`src/rtl/ppe_pkg.sv`:
```
// ppe_pkg: shared state type, weight floor and one-hot helpers for the weighted round-robin arbiter.
package ppe_pkg;
  typedef enum logic {ARB, PKT} ppe_state_e;
  localparam int WEIGHT_MIN = 1;
  localparam int MAX_N = 32;
  localparam int MAX_W = $clog2(MAX_N);
  typedef logic [0:MAX_N-1] ppe_vec_t;
  // Moves bit i to bit i+1, so bit n-1 wraps to bit 0
  function automatic ppe_vec_t rotate_r(input ppe_vec_t v, input int n);
    ppe_vec_t r;
    r = '0;
    for (int i = 0; i < MAX_N; i++)
      if (i < n) r[MAX_W'((i + 1) % n)] = v[MAX_W'(i)];
    return r;
  endfunction
  function automatic int onehot2idx(input ppe_vec_t v);
    int r;
    r = 0;
    for (int i = 0; i < MAX_N; i++)
      if (v[MAX_W'(i)]) r = i;
    return r;
  endfunction
endpackage

```
`src/rtl/ppe_slice_chain.sv`:
```
// ppe_slice_chain: combinational programmable priority encoder; the carry ring is unrolled twice to avoid a loop.
module ppe_slice_chain #(
  parameter int N = 5
) (
  input  logic [0:N-1] i_request,
  input  logic [0:N-1] i_priority,
  output logic [0:N-1] o_grant
);
  localparam int IW = $clog2(N);
  logic carry;
  always_comb begin
    carry = 1'b0;
    o_grant = '0;
    for (int k = 0; k < 2 * N; k++) begin
      carry = carry | (k < N && i_priority[IW'(k % N)]);
      o_grant[IW'(k % N)] = o_grant[IW'(k % N)] | (carry & i_request[IW'(k % N)]);
      carry = carry & ~i_request[IW'(k % N)];
    end
  end
endmodule

```
`src/rtl/ppe_wrr_arbiter.sv`:
```
// ppe_wrr_arbiter: N-way weighted round-robin arbiter with packet locking and a valid/ready output.
// Define PPE_WRR_TIMEOUT_EN to add a watchdog that force-releases a lock stalled for TIMEOUT ce-cycles.
module ppe_wrr_arbiter
  import ppe_pkg::*;
#(
  parameter int N        = 5,
  parameter int WEIGHT_W = 4,
  parameter int TIMEOUT  = 256
) (
  input  logic                clk,
  input  logic                reset_n,
  input  logic                ce,
  input  logic [0:N-1]        i_request,
  input  logic [0:N-1]        i_tail,
  input  logic [WEIGHT_W-1:0] i_weight [N],
  input  logic                i_ready,
  output logic [0:N-1]        o_grant,
  output logic                o_valid,
  output logic                o_locked,
  output logic                o_timeout
);
  localparam int IW = $clog2(N);
  localparam logic [0:N-1] PRI_RST = {1'b1, {(N - 1){1'b0}}};
  ppe_state_e state_q, state_d;
  logic [0:N-1] pri_q, pri_d, owner_q, owner_d, ppe_grant;
  logic [WEIGHT_W-1:0] credit_q, credit_d, wsel, base, dec;
  logic [IW-1:0] win;
  ppe_vec_t owner_pad, rot;
  logic xfer, tail_w, tmo, unused_rot;

  ppe_slice_chain #(.N(N)) u_chain (
    .i_request (i_request),
    .i_priority(pri_q),
    .o_grant   (ppe_grant)
  );

  assign o_grant = !reset_n ? '0 : state_q == PKT ? owner_q & i_request : ppe_grant;
  assign o_valid = |o_grant;
  assign o_locked = reset_n && state_q == PKT;
  assign o_timeout = tmo;
  assign xfer = ce && o_valid && i_ready;
  assign tail_w = |(o_grant & i_tail);
  assign owner_d = xfer ? o_grant : owner_q;
  // owner_d equals the winner on xfer and the stalled owner on watchdog release, so it feeds both helpers
  always_comb begin
    owner_pad = '0;
    owner_pad[0:N-1] = owner_d;
  end
  assign rot = rotate_r(owner_pad, N);
  assign unused_rot = ^rot;
  assign win = IW'(onehot2idx(owner_pad));
  assign wsel = i_weight[win];
  // An exhausted credit reloads even for the same owner, so a lone requester never wraps the counter
  assign base = (o_grant != owner_q || credit_q == '0) ? (wsel == '0 ? WEIGHT_W'(WEIGHT_MIN) : wsel) : credit_q;
  assign dec = base - WEIGHT_W'(1);

  always_comb begin
    state_d = xfer ? (tail_w ? PKT == PKT ? ARB : PKT : PKT) : tmo ? ARB : state_q;
    pri_d = (xfer && tail_w && dec == '0) || tmo ? rot[0:N-1] : xfer && tail_w ? o_grant : pri_q;
    credit_d = tmo ? '0 : !xfer ? credit_q : tail_w ? dec : base;
  end

`ifdef PPE_WRR_TIMEOUT_EN
  localparam int WD_W = $clog2(TIMEOUT);
  logic [WD_W-1:0] wd_q, wd_d;
  logic idle;
  assign idle = reset_n && ce && state_q == PKT && !xfer;
  assign tmo = idle && wd_q == WD_W'(TIMEOUT - 1);
  assign wd_d = !ce ? wd_q : idle && !tmo ? wd_q + WD_W'(1) : '0;
  always_ff @(posedge clk) wd_q <= !reset_n ? '0 : wd_d;
`else
  localparam int unused_timeout = TIMEOUT;
  assign tmo = 1'b0;
`endif

  always_ff @(posedge clk) begin
    if (!reset_n) begin
      state_q  <= ARB;
      pri_q    <= PRI_RST;
      owner_q  <= '0;
      credit_q <= '0;
    end else begin
      state_q  <= state_d;
      pri_q    <= pri_d;
      owner_q  <= owner_d;
      credit_q <= credit_d;
    end
  end
endmodule

```
`config.mk`:
```
export PLATFORM = ihp-sg13g2
export DESIGN_NAME = ppe_wrr_arbiter
export DESIGN_NICKNAME = d
export VERILOG_FILES = /design/src/rtl/ppe_pkg.sv /design/src/rtl/ppe_slice_chain.sv /design/src/rtl/ppe_wrr_arbiter.sv
export SDC_FILE = /design/constraint.sdc
export NUM_CORES = 1
export LEC_CHECK = 0
export BUFFER_PORTS_ARGS = -buffer_cell sg13g2_buf_2
export CELL_PAD_IN_SITES_DETAIL_PLACEMENT = 0
export CELL_PAD_IN_SITES_GLOBAL_PLACEMENT = 1
export CORE_ASPECT_RATIO = 0.7
export CORE_UTILIZATION = 43
export CTS_BUF_LIST = sg13g2_buf_2
export CTS_CLUSTER_SIZE = 7
export DETAILED_ROUTE_END_ITERATION = 10
export PLACE_DENSITY_LB_ADDON = 0.1
export SETUP_SLACK_MARGIN = 0.05
export SYNTH_ARGS = -nofsm -noshare
export SYNTH_HDL_FRONTEND = slang
export SYNTH_HIERARCHICAL = 1
export SYNTH_SLANG_ARGS = --single-unit
```
`constraint.sdc`:
```
create_clock -name clk -period 2.5 [get_ports clk]
set_clock_uncertainty 0.15 [all_clocks]
set_input_delay 0.5 -clock clk [delete_from_list [all_inputs] [get_ports clk]]
set_output_delay 0.5 -clock clk [all_outputs]
set_load 0.05 [all_outputs]
```
# After elaboration in Yosys (flattened, before gate mapping)

Cells that the tools add are included.
W data, S select, Z words.

Register bits: 15
Bits of input ports: 34
Output and inout port bits: 8

Add/sub/neg operators: 1
Magnitude comparators: 1
Equality and inequality tests: 1
Muxes and demuxes: 17
Bitwise gates (word level): 16
Reductions and logical operators: 12

Operators by type and width:

| kind                  | number |
|---|---|
| $mux W5               | 5 |
| $mux W4               | 5 |
| $bmux W4 S3           | 1 |
| $logic_not A4 Y1      | 3 |
| $and A5 B5 Y5         | 2 |
| $reduce_or A5 Y1      | 2 |
| $and A1 B1 Y1         | 7 |
| $logic_and A1 B1 Y1   | 5 |
| $ne A5 B5 Y1          | 1 |
| $ge A4 B4 Y1 const B  | 1 |
| $mux W2               | 2 |
| $not A3 Y4            | 1 |
| $sub A4 B1 Y4 const B | 1 |
| $mux W1               | 3 |
| $mux W3               | 1 |
| $not A1 Y1            | 3 |
| $or A1 B1 Y1          | 3 |
| $reduce_bool A2 Y1    | 1 |
| $logic_or A1 B1 Y1    | 1 |

# Logic depth before layout (Yosys ltp)

Gate-level depths: netlist of the first run.

Word-level depth: 29
Mapped depth: 15

# Hierarchy

Netlist of the first run, hierarchy kept.

By module, submodules not included:

| module          | times used | cells an instance | area an instance (sq um) | sequential area each (sq um) |
|---|---|---|---|---|
| ppe_wrr_arbiter | 1          | 225               | 2793.9                   | 734.8 |
| ppe_slice_chain | 1          | 14                | 125.2                    | 0.0 |

# Least setup slack after synthesis of the first run

OpenSTA, ideal clock, no wires.

Kind: input-to-reg
Start: in i_request[0] (netlist name)
End: reg pri_q[1] (netlist name)
Setup time: 0.119 ns
Arrival time: 2.087 ns
Data required time: 2.231 ns
Slack: 0.144 ns
Stages: 14
Buffers on the path: 2
Cells stage by stage: inv_2 a21oi_2 o21ai_1 nand3b_1 and2_1 buf_2 nand4_1 and3_1 a221oi_1 a21oi_2 or3_1 buf_4 or4_1 nand3_1

RTL lines:

| what                                                 | line                  | text |
|---|---|---|
| from (decl)                                          | ppe_wrr_arbiter.sv:13 | `input logic [0:N-1] i_request,` |
| $not A1 Y1 *                                         | -                     |  |
| $and A1 B1 Y1 *                                      | ppe_slice_chain.sv:17 | `carry = carry & ~i_request[IW'(k % N)];` |
| $or A1 B1 Y1 *                                       | ppe_slice_chain.sv:15 | `carry = carry \| (k < N && i_priority[IW'(k % N)]);` |
| $and A1 B1 Y1 *                                      | ppe_slice_chain.sv:17 |  |
| $or A1 B1 Y1 *                                       | ppe_slice_chain.sv:15 |  |
| $and A1 B1 Y1 *                                      | ppe_slice_chain.sv:16 | `o_grant[IW'(k % N)] = o_grant[IW'(k % N)] \| (carry & i_request[IW'(k % N)]);` |
| named net ppe_grant, one bit                         | ppe_wrr_arbiter.sv:25 | `logic [0:N-1] pri_q, pri_d, owner_q, owner_d, ppe_grant;` |
| $mux W5 * (2 in series)                              | ppe_wrr_arbiter.sv:37 | `assign o_grant = !reset_n ? '0 : state_q == PKT ? owner_q & i_request : ppe_grant;` |
| [... 9 more ...]                                     | -                     |  |
| $bmux W4 S3                                          | ppe_wrr_arbiter.sv:52 | `assign wsel = i_weight[win];` |
| $mux W4 (implied by the code) (2 in series)          | ppe_wrr_arbiter.sv:52 |  |
| $logic_not A4 Y1                                     | ppe_wrr_arbiter.sv:54 | `assign base = (o_grant != owner_q \|\| credit_q == '0) ? (wsel == '0 ? WEIGHT_W'(WEIGHT_MIN) : wsel) : credit_q;` |
| $mux W4 (2 in series)                                | ppe_wrr_arbiter.sv:54 |  |
| $sub A4 B1 Y4                                        | ppe_wrr_arbiter.sv:55 | `assign dec = base - WEIGHT_W'(1);` |
| $logic_not A4 Y1                                     | ppe_wrr_arbiter.sv:59 | `pri_d = (xfer && tail_w && dec == '0) \|\| tmo ? rot[0:N-1] : xfer && tail_w ? o_grant : pri_q;` |
| $logic_and A1 B1 Y1                                  | ppe_wrr_arbiter.sv:59 |  |
| $mux W5 / $reduce_bool A2 Y1 (equally long branches) | -                     |  |
| to (signal assigned)                                 | ppe_wrr_arbiter.sv:84 | `pri_q <= pri_d;` |
| to (decl)                                            | ppe_wrr_arbiter.sv:25 |  |

The timed path passes the listed nets; every way through them passes the cells marked *. The select of a mux whose other input is x is not followed.
A chain may end at the register's enable or synchronous reset.

# Worst setup path in the final report of the first run

Start: in i_request[1] (netlist name)
End: reg pri_q[0] (netlist name)

Cells in the longest elaborated chain, start to end: 27

Ends and longest elaborated chain:

| what                                                 | line |
|---|---|
| $not A1 Y1 *                                         | ppe_slice_chain.sv:17 |
| $and A1 B1 Y1 *                                      | ppe_slice_chain.sv:17 |
| $or A1 B1 Y1 *                                       | ppe_slice_chain.sv:15 |
| $and A1 B1 Y1 *                                      | ppe_slice_chain.sv:17 |
| $or A1 B1 Y1 *                                       | ppe_slice_chain.sv:15 |
| $and A1 B1 Y1 *                                      | ppe_slice_chain.sv:16 |
| named net ppe_grant, one bit                         | ppe_wrr_arbiter.sv:25 |
| $mux W5 * (2 in series)                              | ppe_wrr_arbiter.sv:37 |
| [... 9 more ...]                                     | - |
| $bmux W4 S3                                          | ppe_wrr_arbiter.sv:52 |
| $mux W4 (implied by the code) (2 in series)          | ppe_wrr_arbiter.sv:52 |
| $logic_not A4 Y1                                     | ppe_wrr_arbiter.sv:54 |
| $mux W4 (2 in series)                                | ppe_wrr_arbiter.sv:54 |
| $sub A4 B1 Y4                                        | ppe_wrr_arbiter.sv:55 |
| $logic_not A4 Y1                                     | ppe_wrr_arbiter.sv:59 |
| $logic_and A1 B1 Y1                                  | ppe_wrr_arbiter.sv:59 |
| $mux W5 / $reduce_bool A2 Y1 (equally long branches) | - |

Marks and branches as above.

==> impl_metrics.py, run 1 <==
metrics = {
    "sta": {
        "timing.final.crit_share_pct": 97.4,
        "fin_crit_ps": 2440,
        "setup_viol": 0,
        "drv_slew": 0,
        "fmax_mhz": 411,
        "tightestPinTransition_ps": 283,
        "hold_viol": 0,
        "hold_ws_ps": 192,
        "slew-limit-headroom_pct": 88.7,
        "rsz0062_at_grt": "true",
        "drv_fanout": 0,
        "fin_ws_ps": 64.7,
    },
    "synth": {
        "avgSynthCellArea_um2": 12.1,
        "syn_inst": 233,
        "synth_warnings": 4,
        "synth_area_um2": 2830,
    },
    "drt": {
        "wl_metal3_um": 3420,
        "wl_per_cell_um": 23.1,
        "vias_per_cell": 6.05,
        "drc": 0,
        "drt-total-wl_um": 7260,
        "route.metal4.wl_um": 328,
        "via_count": 1907,
        "antenna_left": 0,
        "drt_iter0_markers": 162,
        "wl_metal2_um": 3510,
        "first_pass_iters": 4,
    },
    "pwr": {
        "seqPwrFrac_pct": 50.0,
        "clockPowerShare_pct": 10.4,
        "ir_worst_vdd_uv": 1980,
        "p_int_w": 0.000454,
        "leakagePower_nw": 182,
        "powerDensity_nw_per_um2": 187,
        "p_sw_w": 0.000205,
        "combinationalPowerShare_pct": 39.6,
        "switching_share_pct": 31.1,
    },
    "setup_path": {
        "cp_max_fo": 7,
        "r2r_slack_ps": 220,
        "r2r_end": "pri_q[0]",
        "crit_chain": "buf_2 -> nor2_2 -> nand2_1 -> o21ai_1 -> nand3b_1 -> buf_1 -> nand3_1 -> nand4_1 -> or4_1 -> buf_1 -> and2_1 -> a21o_1 -> or3_2 -> nor4_1 -> a221oi_1",
        "worstPathArrival_ps": 2330,
        "cp-end-kind": "flip-flop",
        "required_ps": 2400,
        "reg2regPathDepth": 14,
        "startpoint_type": "primary input",
        "crit_top_cell": "buf_1",
        "cp_slowest_cell": "or4_1",
        "critical_path_class": "primary input to flip-flop",
        "timing.rr.start": "pri_q[2]",
        "critPathMaxStageDelay_ps": 230,
    },
    "min_path": {
        "hold_depth": 2,
        "worstHoldStart": "credit_q[3]",
        "hold_end": "credit_q[3]",
        "worstHoldPathType": "flip-flop to flip-flop",
    },
    "global_route": {
        "grt_first_pass_wirelength_um": 11400,
        "grt_pass1_vias": 1894,
        "grt_antenna_before_repair": 0,
        "grt_overflow_total": 0,
        "grt_usage_pct": 7.25,
        "grt_max_degree": 9,
    },
    "outcome": {
        "status": "completed",
    },
    "clocking": {
        "cts_sinks": 14,
        "numCtsBuffers": 3,
        "h-tree-depth": 1,
        "clk_pin_slew_ps": 70,
        "clockRootBuffer": "buf_2",
        "cts_max_path_buffers": 2,
        "clk_latency_ps": 170,
        "cts_tree": "done",
    },
    "place": {
        "dpl_worst_slack_ps": -99.7,
        "dp_hpwl_um": 5970,
        "port-buffer-count": 40,
        "gp_congestion": 0.437,
    },
    "final_layout": {
        "drive_above_1_share_pct": 18.4,
        "nets": 351,
        "syn_to_final_growth_pct": 24.6,
        "n_antenna_cell": 0,
    },
    "die": {
        "core_um2": 6200,
        "die_y_um": 103,
        "rows": 17,
        "io_pins": 42,
        "start_util_pct": 45.6,
        "taps": 0,
        "die_x_um": 132,
        "die_area_um2": 13600,
    },
    "flow_run": {
        "cap_viol_max_count": 0,
    },
}
==> layer usage <==
metal	GRT usage, %	part of all wire [%]
Metal2	17.2	48
Metal3	12.2	47
Metal4	0.279	4.5
Metal5	0	0
==> what timing repair did <==
item | 4_1_cts | 5_1_grt
hold buffers | 0 | 0
gates resized for setup | 0 | 7
setup endpoints to repair | 0 | 8
setup buffers | 0 | 8
hold endpoints to repair | 0 | 0
==> through the flow <==
stage	util, %	instances	setup TNS [ps]	total power (W)	instance area (um2)
floorplan	-	246	0	0.000508	2920
global placement	54.7	304	-86.9	0.000578	3390
detailed placement	54.7	304	-515	0.000578	3390
CTS	55.1	307	0	0.000644	3420
global route	56.8	315	-3.46	0.000699	3520
finish	56.8	315	0	0.000659	3520
==> sequential cells by signal (all words and copies together) (netlist names) <==
| register | cells |
|---|---|
| credit_q | 4 |
| owner_q | 5 |
| pri_q | 4 |
| state_q | 1 |
==> critical path, delay by kind of cell <==
family / cells / cell delay [ps]
AOI/OAI and AO/OA: 3 / 300
buffers and inverters: 3 / 300
and+or+nand+nor: 9 / 1240
==> worst max path at each step <==
stage / from / end / slack, ps / cells after the start
final: i_request[1] / pri_q[0] / 60 / 15
after global routing: i_request[1] / pri_q[0] / -2 / 14
after CTS: i_request[0] / pri_q[1] / 70 / 13
after detailed placement: i_request[0] / pri_q[1] / -100 / 13
after global placement: i_request[2] / credit_q[3] / -40 / 14
after floorplan: i_request[0] / pri_q[1] / 150 / 14
==> power groups by stage <==
stage                     sequential, W   clock, W  combinational, W
after global routing           0.000330  0.0000808          0.000289
after detailed placement       0.000336          0          0.000242
after floorplan                0.000332          0          0.000177
final                          0.000329  0.0000685          0.000261
after CTS                      0.000329  0.0000706          0.000245
after global placement         0.000336          0          0.000242
==> cell usage in the layout (no fill, tap or decap), types with 5 or more instances in the layout <==
master / instances
nand2_1: 18
dfrbpq_1: 14
a21oi_1: 17
a22oi_1: 6
o21ai_1: 20
inv_1: 16
a221oi_1: 7
nand4_1: 14
tiehi: 14
nor2b_1: 7
nor2_1: 15
buf_1: 35
and2_1: 13
and3_1: 6
buf_2: 44
a21o_1: 8
nand3_1: 18
nand3b_1: 5
==> cell type report <==
| type | count | area [um2] |
|---|---|---|
| clock buffer | 3 | 27.2 |
| fill | 376 | 2680 |
| inverter | 17 | 94.3 |
| multi-input combinational | 186 | 1900 |
| sequential | 14 | 686 |
| tie | 16 | 116 |
| timing repair buffer | 79 | 697 |
Power figures use the tool's default switching activity.
==> inputs of run 2 (changes only) <==
--- a/config.mk
+++ b/config.mk
@@ -6,6 +6,7 @@
 export NUM_CORES = 1
 export LEC_CHECK = 0
 export BUFFER_PORTS_ARGS = -buffer_cell sg13g2_buf_2
+export CAP_MARGIN = 0
 export CELL_PAD_IN_SITES_DETAIL_PLACEMENT = 0
 export CELL_PAD_IN_SITES_GLOBAL_PLACEMENT = 1
 export CORE_ASPECT_RATIO = 0.7
==> constraint.sdc (replaced) <==
create_clock -name clk -period 2.5 [get_ports clk]
set_clock_uncertainty 0.15 [all_clocks]
set_input_delay 0.25 -clock clk [delete_from_list [all_inputs] [get_ports clk]]
set_output_delay 0.25 -clock clk [all_outputs]
set_load 0.05 [all_outputs]
==> run 2 against run 1 <==
Compared with the run above:
- wire length down 7.0%
- non-clock buffer count down 26
- total power down 4.9%
- sequential share of layout area up 1.5 points
- register-to-register slack worse by 70 ps
- critical endpoint unchanged
- combinational power down 13%
- setup slack better by 90 ps
- cell count down 8.3%
- critical path depth down 3
- count of clock-buffer cells in the layout unchanged
- first-iteration DRC count down 8.0%
==> impl_metrics.py, run 2 (same netlist as run 1, synthesis figures left out) <==
metrics = {
    "clocking": {
        "clockRootBuffer": "buf_2",
        "ctsHoldBuffers": 0,
        "cts_max_path_buffers": 2,
        "cts_tree": "done",
        "cts_sinks": 14,
        "h-tree-depth": 1,
        "clk_latency_ps": 190,
        "clk_pin_slew_ps": 90,
        "numCtsBuffers": 3,
    },
    "place": {
        "port-buffer-count": 40,
        "gp_congestion": 0.436,
        "dp_cells": 281,
        "dpl_worst_slack_ps": 9.64,
        "placed_area_um2": 3210,
        "dp_hpwl_um": 5610,
    },
    "sta": {
        "fin_crit_ps": 2350,
        "rsz0062_at_grt": "false",
        "fin_ws_ps": 155,
        "tightestPinTransition_ps": 275,
        "fmax_mhz": 426,
        "timing.final.crit_share_pct": 93.8,
        "drv_slew": 0,
        "slew-limit-headroom_pct": 89.0,
        "drv_fanout": 0,
        "setup_viol": 0,
        "hold_viol": 0,
    },
    "drt": {
        "first_pass_iters": 4,
        "wl_metal2_um": 3390,
        "drc": 0,
        "vias_per_cell": 6.14,
        "route.metal4.wl_um": 55,
        "wl_metal3_um": 3300,
        "antenna_left": 0,
        "via_count": 1774,
        "drt_iter0_markers": 149,
        "drt-total-wl_um": 6750,
        "wl_per_cell_um": 23.4,
    },
    "setup_path": {
        "required_ps": 2400,
        "cp_slowest_cell": "a221oi_1",
        "cp-end-kind": "flip-flop",
        "critical_path_class": "flip-flop to flip-flop",
        "critical-path-top-delay-family": "simple AND/OR/NAND/NOR gates",
        "critPathMaxStageDelay_ps": 240,
        "crit_chain": "a21oi_2 -> o21ai_1 -> nand3b_1 -> and2_1 -> nand4_1 -> buf_1 -> nand2_1 -> a221oi_1 -> a21oi_2 -> or3_1 -> nor4_1 -> a221oi_1",
        "crit_buf_inv": 1,
        "worstPathArrival_ps": 2250,
        "cp_max_fo": 8,
        "cp-startpoint": "pri_q[0]",
        "timing.rr.start": "pri_q[0]",
        "startpoint_type": "flip-flop",
    },
    "pwr": {
        "powerDensity_nw_per_um2": 192,
        "totalPowerFinal_w": 0.000627,
        "leakagePower_nw": 192,
        "ir_worst_vdd_uv": 3590,
    },
    "global_route": {
        "grt_usage_pct": 6.75,
        "metal4_usage_pct": 0,
        "grt_overflow_total": 0,
        "grt_max_degree": 9,
        "busiest_layer": "Metal2",
        "grt_pass1_vias": 1804,
        "grt_antenna_before_repair": 0,
        "grtUsagemetal2_pct": 15.9,
        "grt_first_pass_wirelength_um": 10600,
        "use_metal3_pct": 11.6,
    },
    "min_path": {
        "worstHoldPathType": "flip-flop to flip-flop",
        "worstHoldStart": "credit_q[3]",
    },
    "final_layout": {
        "top_regs": "owner_q (5), credit_q (4), pri_q (4)",
        "largest-register": "owner_q",
        "largest_reg_flops": 5,
        "nets": 325,
        "drive_above_1_share_pct": 17.3,
        "syn_to_final_growth_pct": 15.8,
        "fin_util_pct": 52.8,
        "n_antenna_cell": 0,
        "fin_area_um2": 3270,
        "layout_common_cells": "43 x buf_2, 20 x o21ai_1, 19 x nand2_1",
        "layout_commonest_cell": "buf_2",
        "final_cells": 289,
    },
    "die": {
        "io_pins": 42,
        "die_y_um": 103,
        "start_util_pct": 45.6,
        "rows": 17,
        "die_x_um": 132,
        "core_um2": 6200,
        "taps": 0,
        "die_area_um2": 13600,
    },
    "outcome": {
        "status": "completed",
    },
    "flow_run": {
        "cap_viol_max_count": 0,
    },
}
run 2: report_power, final:
| part | total, W | switching (W) | internal [W] |
|---|---|---|---|
| logic | 0.000226 | 0.000137 | 0.0000884 |
| registers | 0.000329 | 0.0000104 | 0.000318 |
| clock network | 0.0000727 | 0.0000482 | 0.0000243 |
run 2: worst paths after layout:
kind         cells past startpoint  slack, ps     endpoint
max                             12        150     pri_q[0]
min                              2        190  credit_q[3]
max reg2reg                     12        150     pri_q[0]
min reg2reg                      2        190  credit_q[3]
run 2: metrics by stage:
step           hold slack, ps  setup TNS [ps]
2_1_floorplan             126               0
3_3_place_gp              158           -10.8
3_5_place_dp              160               0
4_1_cts                   187               0
5_1_grt                   219               0
6_report                  187               0
run 2: area by class of cell:
type	count	area [um2]
fill	403	2930
clock buffer	3	27.2
inverter	17	94.3
multi-input combinational	186	1870
tie	16	116
sequential	14	686
timing repair buffer	53	474
run 2: layer usage:
layer	part of all wire (%)	vias to the layer above
Metal5	0.10	-
Metal4	0.81	3
Metal3	49	15
Metal2	50	805
Metal1	-	951
run 2: repair_timing:
item | in CTS | in global routing
setup endpoints to repair | 0 | 7
gates resized for setup | 0 | 1
setup buffers | 0 | 5
run 2: tightest hold or removal path, cell delays in order, from the launching register on:
cell and delay [ps]:
dfrbpq_1 220, nand3_1 50, o21ai_1 50
==> inputs of run 3 (changes only) <==
--- a/config.mk
+++ b/config.mk
@@ -15,6 +15,8 @@
 export CTS_CLUSTER_SIZE = 7
 export DETAILED_ROUTE_END_ITERATION = 10
 export PLACE_DENSITY_LB_ADDON = 0.1
+export RECOVER_POWER = 100
+export REMOVE_ABC_BUFFERS = 1
 export SETUP_SLACK_MARGIN = 0.05
 export SYNTH_ARGS = -nofsm -noshare
 export SYNTH_HDL_FRONTEND = slang
==> run 3 against run 2 <==
Compared with the run above:
- core utilization fell by 0.059 points
- sequential power barely moved
- combinational power barely moved
- non-clock buffer count rose by 3
- largest cell class unchanged
==> impl_metrics.py, run 3 (same netlist as run 1, synthesis figures left out) <==
metrics = {
    "outcome": {
        "status": "completed",
    },
    "sta": {
        "tightestPinTransition_ps": 258,
        "rsz0062_at_grt": "false",
        "timing.final.crit_share_pct": 90.5,
        "tns_ps": 0,
        "fin_crit_ps": 2260,
        "hold_viol": 0,
        "hold_ws_ps": 174,
        "drv_fanout": 0,
        "slew-limit-headroom_pct": 89.7,
        "drv_slew": 0,
        "setup_viol": 0,
        "fmax_mhz": 442,
    },
    "drt": {
        "antenna_left": 0,
        "via_count": 1743,
        "drc": 0,
        "drt_iter0_markers": 124,
        "vias_per_cell": 5.97,
        "drt-total-wl_um": 6680,
        "first_pass_iters": 4,
        "wl_per_cell_um": 22.9,
    },
    "final_layout": {
        "largest_reg_flops": 5,
        "largest-register": "owner_q",
        "fin_util_pct": 52.7,
        "n_antenna_cell": 0,
        "final_cells": 292,
        "nets": 328,
        "drive_above_1_share_pct": 15.1,
        "top_regs": "owner_q (5), credit_q (4), pri_q (4)",
        "layout_common_cells": "38 x buf_2, 21 x buf_1, 20 x o21ai_1",
        "layout_commonest_cell": "buf_2",
        "syn_to_final_growth_pct": 15.7,
    },
    "clocking": {
        "numCtsBuffers": 3,
        "cts_tree": "done",
        "clockRootBuffer": "buf_2",
        "ctsHoldBuffers": 0,
        "h-tree-depth": 1,
        "cts_max_path_buffers": 2,
        "cts_sinks": 14,
        "clk_latency_ps": 180,
        "clk_pin_slew_ps": 80,
    },
    "die": {
        "die_y_um": 103,
        "die_area_um2": 13600,
        "core_um2": 6200,
        "io_pins": 42,
        "rows": 17,
        "start_util_pct": 45.6,
        "die_x_um": 132,
        "taps": 0,
    },
    "pwr": {
        "totalPowerFinal_w": 0.000624,
        "powerDensity_nw_per_um2": 191,
        "ir_worst_vdd_uv": 3030,
        "leakagePower_nw": 192,
    },
    "flow_run": {
        "cap_viol_max_count": 0,
    },
    "global_route": {
        "grt_usage_pct": 6.72,
        "grt_pass1_vias": 1819,
        "grt_max_degree": 9,
        "grt_overflow_total": 0,
        "grt_first_pass_wirelength_um": 10600,
        "grt_antenna_before_repair": 0,
    },
    "setup_path": {
        "crit_buf_inv": 0,
        "cp_slowest_cell": "and4_1",
        "critical_path_class": "flip-flop to flip-flop",
        "critical-path-top-delay-family": "simple AND/OR/NAND/NOR gates",
        "startpoint_type": "flip-flop",
        "crit_chain": "nor2b_1 -> o21ai_1 -> o21ai_1 -> nand3b_1 -> and4_1 -> nand4_1 -> a221oi_1 -> a221oi_1 -> a21o_1 -> or3_1 -> or4_1 -> nand3_1",
        "critPathMaxStageDelay_ps": 240,
        "timing.rr.start": "pri_q[2]",
        "worstPathArrival_ps": 2180,
        "cp_max_fo": 7,
        "cp-startpoint": "pri_q[2]",
        "required_ps": 2420,
        "cp-end-kind": "flip-flop",
    },
    "place": {
        "port-buffer-count": 40,
        "dp_hpwl_um": 5610,
        "dp_cells": 286,
        "gp_congestion": 0.449,
    },
    "min_path": {
        "worstHoldStart": "credit_q[3]",
        "worstHoldPathType": "flip-flop to flip-flop",
    },
}
==> run 3: changes by cell type in the layout (fill, tap and decap cells not counted), sizes merged <==
cell  before  now
buf       56   59
==> run 3: worst paths after layout <==
kind,end,slack [ps],cells past startpoint
max,pri_q[1],240,12
min,credit_q[3],170,2
max reg2reg,pri_q[1],240,12
min reg2reg,credit_q[3],170,2
==> run 3: cell type report <==
type / count / area, um2
Timing Repair Buffer: 56 / 470
Inverter: 17 / 94.3
Multi-Input combinational cell: 186 / 1870
Sequential cell: 14 / 686
Clock buffer: 3 / 27.2
Tie cell: 16 / 116
Fill cell: 402 / 2930
==> run 3: where the power goes <==
| part | switching [W] | internal [W] |
|---|---|---|
| combinational | 0.000138 | 0.0000857 |
| sequential | 0.00000977 | 0.000318 |
| clock | 0.0000472 | 0.0000243 |
| total | 0.000195 | 0.000428 |
==> run 3: worst reg2reg max path: cells and delay by family (launching register included) <==
| kind | cells | stage delay [ps] |
|---|---|---|
| DFF | 1 | 220 |
| and+or+nand+nor | 7 | 1110 |
| AOI/OAI and AO/OA | 5 | 660 |
==> run 3: repair_timing <==
action                     CTS  global route
setup buffers                0             3
gates resized for setup      0             1
setup endpoints to repair    0             7
==> run 3: metal layers <==
layer   track usage (%)  wire length, um  vias up
Metal1                -                -      956
Metal2             15.6             3250      767
Metal3             11.7             3320       20
Metal4                0              103        0
Metal5                0                0        -
==> run 3: per-stage QoR <==
| stage | cell area [um2] | setup slack, ps |
|---|---|---|
| after CTS | 3260 | 190 |
| after global routing | 3270 | 51.9 |
| after floorplan | 2770 | 398 |
| final | 3270 | 238 |
| after global placement | 3230 | 137 |
| after detailed placement | 3230 | 81.9 |
